===== src/rtl/rob_multi.sv =====
// Multi-issue reorder buffer: wide allocate, multi-port writeback, in-order wide commit with
// taken-branch squash. Optional perf counters are enabled by defining ROB_PERF_CNT_EN.
module rob_multi #(
  parameter int unsigned ROB_DEPTH = 16,
  parameter int unsigned ALLOC_W   = 2,
  parameter int unsigned COMMIT_W  = 2,
  parameter int unsigned WB_PORTS  = 2,
  parameter int unsigned SB_SIZE   = 8,
  localparam int unsigned IDX_W    = $clog2(ROB_DEPTH),
  localparam int unsigned SBI_W    = $clog2(SB_SIZE)
) (
  input  logic                        clk_i,
  input  logic                        rst_i,
  input  logic                        flush_i,
  input  logic [ALLOC_W-1:0]          alloc_valid_i,
  input  logic [ALLOC_W*32-1:0]       alloc_pc_i,
  input  logic [ALLOC_W*5-1:0]        alloc_rd_i,
  input  logic [ALLOC_W-1:0]          alloc_we_i,
  input  logic [ALLOC_W-1:0]          alloc_store_i,
  output logic                        alloc_ready_o,
  output logic [ALLOC_W*IDX_W-1:0]    alloc_idx_o,
  input  logic [WB_PORTS-1:0]         wb_valid_i,
  input  logic [WB_PORTS*IDX_W-1:0]   wb_idx_i,
  input  logic [WB_PORTS*32-1:0]      wb_result_i,
  input  logic [WB_PORTS*32-1:0]      wb_new_pc_i,
  input  logic [WB_PORTS-1:0]         wb_taken_i,
  input  logic [WB_PORTS*SBI_W-1:0]   wb_sb_idx_i,
  output logic [COMMIT_W-1:0]         commit_valid_o,
  output logic [COMMIT_W*32-1:0]      commit_pc_o,
  output logic [COMMIT_W*5-1:0]       commit_rd_o,
  output logic [COMMIT_W-1:0]         commit_we_o,
  output logic [COMMIT_W*32-1:0]      commit_result_o,
  output logic [COMMIT_W-1:0]         commit_store_o,
  output logic [COMMIT_W*SBI_W-1:0]   commit_sb_idx_o,
  output logic                        redirect_valid_o,
  output logic [31:0]                 redirect_pc_o,
  output logic [SB_SIZE-1:0]          discard_sb_o,
  output logic [IDX_W:0]              count_o,
  output logic                        empty_o,
`ifdef ROB_PERF_CNT_EN
  output logic [31:0]                 perf_commit_o,
  output logic [31:0]                 perf_full_stall_o,
`endif
  output logic                        full_o
);

  localparam int unsigned CNT_W = IDX_W + 1;

  logic [ROB_DEPTH-1:0] r_valid;
  logic [ROB_DEPTH-1:0] r_done;
  logic [ROB_DEPTH-1:0] r_we;
  logic [ROB_DEPTH-1:0] r_store;
  logic [ROB_DEPTH-1:0] r_taken;
  logic [31:0]          r_pc     [ROB_DEPTH];
  logic [4:0]           r_rd     [ROB_DEPTH];
  logic [31:0]          r_result [ROB_DEPTH];
  logic [31:0]          r_new_pc [ROB_DEPTH];
  logic [SBI_W-1:0]     r_sb_idx [ROB_DEPTH];
  logic [IDX_W-1:0]     r_head;
  logic [IDX_W-1:0]     r_tail;
  logic [CNT_W-1:0]     r_count;

  logic [COMMIT_W-1:0]  w_commit;
  logic [ROB_DEPTH-1:0] w_commit_mask;
  logic [CNT_W-1:0]     w_commit_n;
  logic [CNT_W-1:0]     w_alloc_n;
  logic                 w_alloc_ready;
  logic                 w_redirect;
  logic [31:0]          w_redirect_pc;
  logic                 w_squash;
  logic [SB_SIZE-1:0]   w_discard;
  logic [IDX_W-1:0]     w_cidx;
  logic                 w_run;

  // Credit check uses registered occupancy only
  assign w_alloc_ready = (r_count <= CNT_W'(ROB_DEPTH - ALLOC_W));

  always_comb begin
    w_alloc_n   = '0;
    alloc_idx_o = '0;
    for (int k = 0; k < ALLOC_W; k++) begin
      alloc_idx_o[k*IDX_W +: IDX_W] = r_tail + IDX_W'(k);
      if (w_alloc_ready && alloc_valid_i[k]) w_alloc_n = w_alloc_n + CNT_W'(1);
    end
  end

  // In-order commit: stops at the first incomplete entry or just after a taken branch
  always_comb begin
    w_commit        = '0;
    w_commit_mask   = '0;
    w_commit_n      = '0;
    w_redirect      = 1'b0;
    w_redirect_pc   = '0;
    w_cidx          = '0;
    w_run           = ~flush_i;
    commit_pc_o     = '0;
    commit_rd_o     = '0;
    commit_we_o     = '0;
    commit_result_o = '0;
    commit_store_o  = '0;
    commit_sb_idx_o = '0;
    for (int k = 0; k < COMMIT_W; k++) begin
      w_cidx = r_head + IDX_W'(k);
      if (w_run && r_valid[w_cidx] && r_done[w_cidx] && (CNT_W'(k) < r_count)) begin
        w_commit[k]                       = 1'b1;
        w_commit_mask[w_cidx]             = 1'b1;
        w_commit_n                        = w_commit_n + CNT_W'(1);
        commit_pc_o[k*32 +: 32]           = r_pc[w_cidx];
        commit_rd_o[k*5 +: 5]             = r_rd[w_cidx];
        commit_we_o[k]                    = r_we[w_cidx];
        commit_result_o[k*32 +: 32]       = r_result[w_cidx];
        commit_store_o[k]                 = r_store[w_cidx];
        commit_sb_idx_o[k*SBI_W +: SBI_W] = r_sb_idx[w_cidx];
        if (r_taken[w_cidx]) begin
          w_redirect    = 1'b1;
          w_redirect_pc = r_new_pc[w_cidx];
          w_run         = 1'b0;
        end
      end else begin
        w_run = 1'b0;
      end
    end
  end

  assign w_squash = flush_i | w_redirect;

  // Completed stores among the squashed survivors release their store-buffer slots
  always_comb begin
    w_discard = '0;
    for (int i = 0; i < ROB_DEPTH; i++) begin
      if (w_squash && r_valid[i] && !w_commit_mask[i] && r_store[i] && r_done[i])
        w_discard[r_sb_idx[i]] = 1'b1;
    end
  end

  always_ff @(posedge clk_i or posedge rst_i) begin
    if (rst_i) begin
      r_valid <= '0;
      r_done  <= '0;
      r_head  <= '0;
      r_tail  <= '0;
      r_count <= '0;
    end else begin
      for (int p = 0; p < WB_PORTS; p++) begin
        if (wb_valid_i[p] && r_valid[wb_idx_i[p*IDX_W +: IDX_W]])
          r_done[wb_idx_i[p*IDX_W +: IDX_W]] <= 1'b1;
      end
      if (w_squash) begin
        r_valid <= '0;
        r_done  <= '0;
        r_head  <= '0;
        r_tail  <= '0;
        r_count <= '0;
      end else begin
        for (int i = 0; i < ROB_DEPTH; i++) begin
          if (w_commit_mask[i]) begin
            r_valid[i] <= 1'b0;
            r_done[i]  <= 1'b0;
          end
        end
        for (int k = 0; k < ALLOC_W; k++) begin
          if (w_alloc_ready && alloc_valid_i[k]) begin
            r_valid[r_tail + IDX_W'(k)] <= 1'b1;
            r_done[r_tail + IDX_W'(k)]  <= 1'b0;
          end
        end
        r_head  <= r_head + IDX_W'(w_commit_n);
        r_tail  <= r_tail + IDX_W'(w_alloc_n);
        r_count <= r_count + w_alloc_n - w_commit_n;
      end
    end
  end

  // Payload storage; only ever read behind a valid/done qualifier, so no reset needed
  always_ff @(posedge clk_i) begin
    for (int p = 0; p < WB_PORTS; p++) begin
      if (wb_valid_i[p] && r_valid[wb_idx_i[p*IDX_W +: IDX_W]]) begin
        r_result[wb_idx_i[p*IDX_W +: IDX_W]] <= wb_result_i[p*32 +: 32];
        r_new_pc[wb_idx_i[p*IDX_W +: IDX_W]] <= wb_new_pc_i[p*32 +: 32];
        r_taken[wb_idx_i[p*IDX_W +: IDX_W]]  <= wb_taken_i[p];
        r_sb_idx[wb_idx_i[p*IDX_W +: IDX_W]] <= wb_sb_idx_i[p*SBI_W +: SBI_W];
      end
    end
    for (int k = 0; k < ALLOC_W; k++) begin
      if (w_alloc_ready && alloc_valid_i[k] && !w_squash) begin
        r_pc[r_tail + IDX_W'(k)]    <= alloc_pc_i[k*32 +: 32];
        r_rd[r_tail + IDX_W'(k)]    <= alloc_rd_i[k*5 +: 5];
        r_we[r_tail + IDX_W'(k)]    <= alloc_we_i[k];
        r_store[r_tail + IDX_W'(k)] <= alloc_store_i[k];
      end
    end
  end

`ifdef ROB_PERF_CNT_EN
  logic [31:0] r_perf_commit;
  logic [31:0] r_perf_stall;
  logic [32:0] w_perf_sum;

  assign w_perf_sum = {1'b0, r_perf_commit} + 33'(w_commit_n);

  // Saturating counters; flush does not clear them
  always_ff @(posedge clk_i or posedge rst_i) begin
    if (rst_i) begin
      r_perf_commit <= '0;
      r_perf_stall  <= '0;
    end else begin
      r_perf_commit <= w_perf_sum[32] ? 32'hFFFF_FFFF : w_perf_sum[31:0];
      if (alloc_valid_i[0] && !w_alloc_ready && (r_perf_stall != 32'hFFFF_FFFF))
        r_perf_stall <= r_perf_stall + 32'd1;
    end
  end

  assign perf_commit_o     = r_perf_commit;
  assign perf_full_stall_o = r_perf_stall;
`endif

  assign commit_valid_o   = w_commit;
  assign redirect_valid_o = w_redirect;
  assign redirect_pc_o    = w_redirect_pc;
  assign discard_sb_o     = w_discard;
  assign alloc_ready_o    = w_alloc_ready;
  assign count_o          = r_count;
  assign empty_o          = (r_count == '0);
  assign full_o           = (r_count == CNT_W'(ROB_DEPTH));

endmodule


===== config.mk =====
export PLATFORM = asap7
export DESIGN_NAME = rob_multi
export DESIGN_NICKNAME = d
export VERILOG_FILES = /design/src/rtl/rob_multi.sv
export SDC_FILE = /design/constraint.sdc
export NUM_CORES = 2
export LEC_CHECK = 0
export BUFFER_PORTS_ARGS = -buffer_cell BUFx2_ASAP7_75t_R
export CORE_UTILIZATION = 25
export CORNER = TC
export DETAILED_ROUTE_END_ITERATION = 8
export PLACE_DENSITY = 0.51
export SYNTH_ARGS = -nofsm -noshare
export SYNTH_HDL_FRONTEND = slang
export SYNTH_SLANG_ARGS = --single-unit

===== constraint.sdc =====
# times in ps, capacitances in fF
create_clock -name clk_i -period 1510 [get_ports clk_i]
set_input_delay 302 -clock clk_i [delete_from_list [all_inputs] [get_ports clk_i]]
set_output_delay 302 -clock clk_i [all_outputs]
set_load 2 [all_outputs]

==> metrics.md <==
| Metric | Value |
|---|---|
| Commonest non-fill, non-tap cell in the layout | DFFHQNx1_ASAP7_75t_R |
| Critical Path Sink Type | output pin |
| DRC violation count after routing | 0 |
| Buffers inserted during post-CTS setup optimization | 0 |
| Maximum level of the CTS H-tree | 3 |
| Number of hold-slack violations in the final timing report | 0 |
| Number of endpoints failing setup at the final stage | 0 |
| TritonCTS clock tree | done |
| Violated checks | max-slew violations |
| Total Power Consumption | 6.079 mW |
| Global-route wire length before repair | 93,960 um |
| Total wirelength of the detailed-routed design | 70,930 um |
| Worst R2R Setup Slack | 334 ps |
| Via-to-Cell Ratio | 10.27 |
| Signed area change from the synthesized netlist to the final layout | 1.177% |
| Post-synth top flop | DFFHQNx1_ASAP7_75t_R |
| Hold Path Origin | r_pc[0][29] |
| Total number of vias | 154,100 |
| Clock slew seen by the registers of the worst setup and hold paths | 18 ps |
| Final worst path period need | 1361 ps |
| TNS Setup | 0 ps |
| CTS Buffer Depth | 4 |
| Count of yosys warnings during synthesis | 1 |
| Starting Density | 25.08% |
| HP Class | reg -> reg |
| Fraction of final layout cells sized beyond drive strength 1 | 36.05% |
| Capture point of the worst reg-to-reg path | r_pc[6][11] |
| Depth of the worst register-to-register path | 12 |
| Depth of the worst hold-timing path | 1 |
| CTS-repair resized insts | 0 |
| Unique cell type count in the Yosys netlist | 47 |
| Drt first-iter violations | 5,618 |
| Antenna Diode Count | 0 |
| Global-route usage over all layers | 10.75% |
| Worst setup timing slack at the placement stage | 291.1 ps |
| Layout net count | 14,070 |
| Count of boundary I/O pins | 436 |
| Area fraction of the dominant cell type after synthesis | 28.16% |
| Number of hold buffers added after cts | 0 |
| Post-synthesis instance total | 14,800 |
| Max-Cap Viols | 0 |
| Clock sink count | 1,757 |
| Number of buffers added by the clock tree synthesis step | 106 |
| Status | finished with violations |
| Sequential cell area fraction in the yosys report | 29.12% |
| Input/output buffers | 435 |
| Vias in the first global route | 123,800 |
| Pin slew with the least headroom to its limit | 393.5 ps |
| Setup repair after global routing missed its margin | no |
| Total leakage power | 1584 nW |
| Max Fanout on Critical Path | 68 |
| Count of pins over their slew limit | 101 |
| Pin count of the biggest net entering global routing | 167 |
| Final clock period utilization by the worst path | 90.12% |
| Floorplan die height | 86.21 um |
| Worst ir drop on vdd | 1.475 mV |
| Post-synthesis area per instance | 0.1198 um2 |
| Cells taking the most area after synthesis | DFFHQNx1_ASAP7_75t_R, OA211x2_ASAP7_75t_R, AO221x1_ASAP7_75t_R, OA21x2_ASAP7_75t_R, NOR2x1_ASAP7_75t_R |
| Worst Hold Endpoint | r_pc[0][29] |
| Final HPWL DP | 39,050 um |
| Setup Crit Path Kind | reg -> out |
| Synthesis-stage register bit count | 1,757 |
| CP Data Arrival Time | 1059 ps |
| Required time worst endpoint | 1208 ps |
| Worst clock skew | 24.33 ps |
| Reg-to-Reg Start | r_head[0] |
| Worst slew margin | -22.98% |
| Post-synthesis async set-or-reset flop share | 2.561% |
| Top achievable clock speed | 0.7348 GHz |
| Hold Slack | 52.68 ps |
| Cell area power density | 3389 nW/um2 |
| Utilization after layout | 25.38% |
| Number of inserted filler cells in the final layout | 30,510 |
| Die area | 7433 um2 |
| Smallest setup slack after layout | 149.1 ps |
| Core area | 7069 um2 |
| Residual overflow from global routing | 0 |
| Top library cells by usage in the layout, fill and taps aside | DFFHQNx1_ASAP7_75t_R, OA21x2_ASAP7_75t_R, OA211x2_ASAP7_75t_R |
| Kind of start point of the critical path | flip-flop |
| Leading area contributor after synthesis | DFFHQNx1_ASAP7_75t_R |
| Number of standard-cell rows in the floorplan | 311 |
| Routed length per instance | 4.725 um |
| DRT antenna net count | 0 |
| Number of iterations in the first detailed-routing pass | 6 |
| Post-synthesis cell area | 1773 um2 |
| Insertion delay to the later sink of the worst-skew pair | 139 ps |
| Die Span X | 86.21 um |
| Final GP Congestion | 0.5839 |
| Root Buffer | BUFx16f_ASAP7_75t_R |
[registers in the layout, summed over array words and instances (netlist names)]
| name | flops |
|---|---|
| count_o | 5 |
| r_done | 16 |
| r_head | 4 |
| r_new_pc | 512 |
| r_pc | 512 |
| r_rd | 80 |
| r_result | 512 |
| r_sb_idx | 48 |
| r_store | 16 |
| r_tail | 4 |
| r_taken | 16 |
| r_valid | 16 |
| r_we | 16 |
[Yosys cell counts, drive strengths merged (22+ instances only)]
cell type and instances:
BUF 1801, DFFHQN 1712, OA21 1577, OA211 1540, NOR2 1516, AO221 1197, NAND2 1126, AO21 1058
INV 868, AND2 709, OR3 430, AOI21 323, OR2 156, OA22 124, AOI211 110, AND3 101
AO32 92, OAI21 87, AO22 51, AND4 45, DFFASRHQN 45, OR4 33, AND5 25, NOR3 22
[critical path: stages (launching register included)]
cell                     delay [ps]
DFFASRHQNx1_ASAP7_75t_R         134
INVx4_ASAP7_75t_R               106
BUFx3_ASAP7_75t_R                98
OA31x2_ASAP7_75t_R               73
AOI22x1_ASAP7_75t_R              14
AND4x1_ASAP7_75t_R               55
AO221x2_ASAP7_75t_R             102
BUFx3_ASAP7_75t_R                72
AND4x1_ASAP7_75t_R               51
AO32x1_ASAP7_75t_R               40
OR4x1_ASAP7_75t_R                38
OR4x1_ASAP7_75t_R                49
BUFx2_ASAP7_75t_R                38
[power breakdown]
group	internal, mW	switching, mW
logic	1.34	0.826
registers	2.12	0.389
clock network	0.828	0.569
[cell type report]
class	instances	area (um2)	share of cell area (%)
Sequential cell	1757	516.3	28.78
Inverter	868	38.16	2.127
Multi-Input combinational cell	10370	1086	60.56
Tie cell	45	1.968	0.1097
Clock inverter	26	3.601	0.2008
Tap cell	1091	31.81	1.773
Timing Repair Buffer	688	60.08	3.349
Clock buffer	164	55.67	3.103
[metal layers]
layer	vias up	share of wire [%]	global-route usage, %	routed length, um
M4	1098	15	4.182	10480
M7	-	0.0028	0	2
M5	12	3.3	2.170	2372
M3	14270	46	21.24	32750
M1	51260	-	-	-
M2	87450	36	24.77	25290
M6	4	0.049	0.04134	35
[cell families (layout without fill, tap and decap cells)]
family          after synthesis  in the layout  synth area share [%]
compound gates             6176           6176                 40.25
buf+inv                    2669           1746                 9.611
other cells                   1             45              0.002467
flops                      1757           1757                 29.12
xor+xnor                     12             12                0.1085
fa+ha+maj                     3              3               0.03454
simple gates               4181           4181                 20.88
[through the flow]
stage	cells	area, um2
final	15010	1794
after global routing	15010	1794
after CTS	15010	1792
after detailed placement	14820	1733
after global placement	14820	1733
after floorplan	14840	1775
[how the worst max path moves through the flow]
stage | start | slack (ps) | to | cells after the start
finish | r_head[0] | 149 | discard_sb_o[6] | 12
floorplan | flush_i | 596 | discard_sb_o[5] | 10
detailed placement | r_head[0] | 291 | discard_sb_o[3] | 13
global route | r_head[0] | 122 | discard_sb_o[6] | 12
global placement | r_head[0] | 289 | discard_sb_o[3] | 13
CTS | r_head[0] | 123 | discard_sb_o[3] | 13
(Power assumes the default switching activity.)
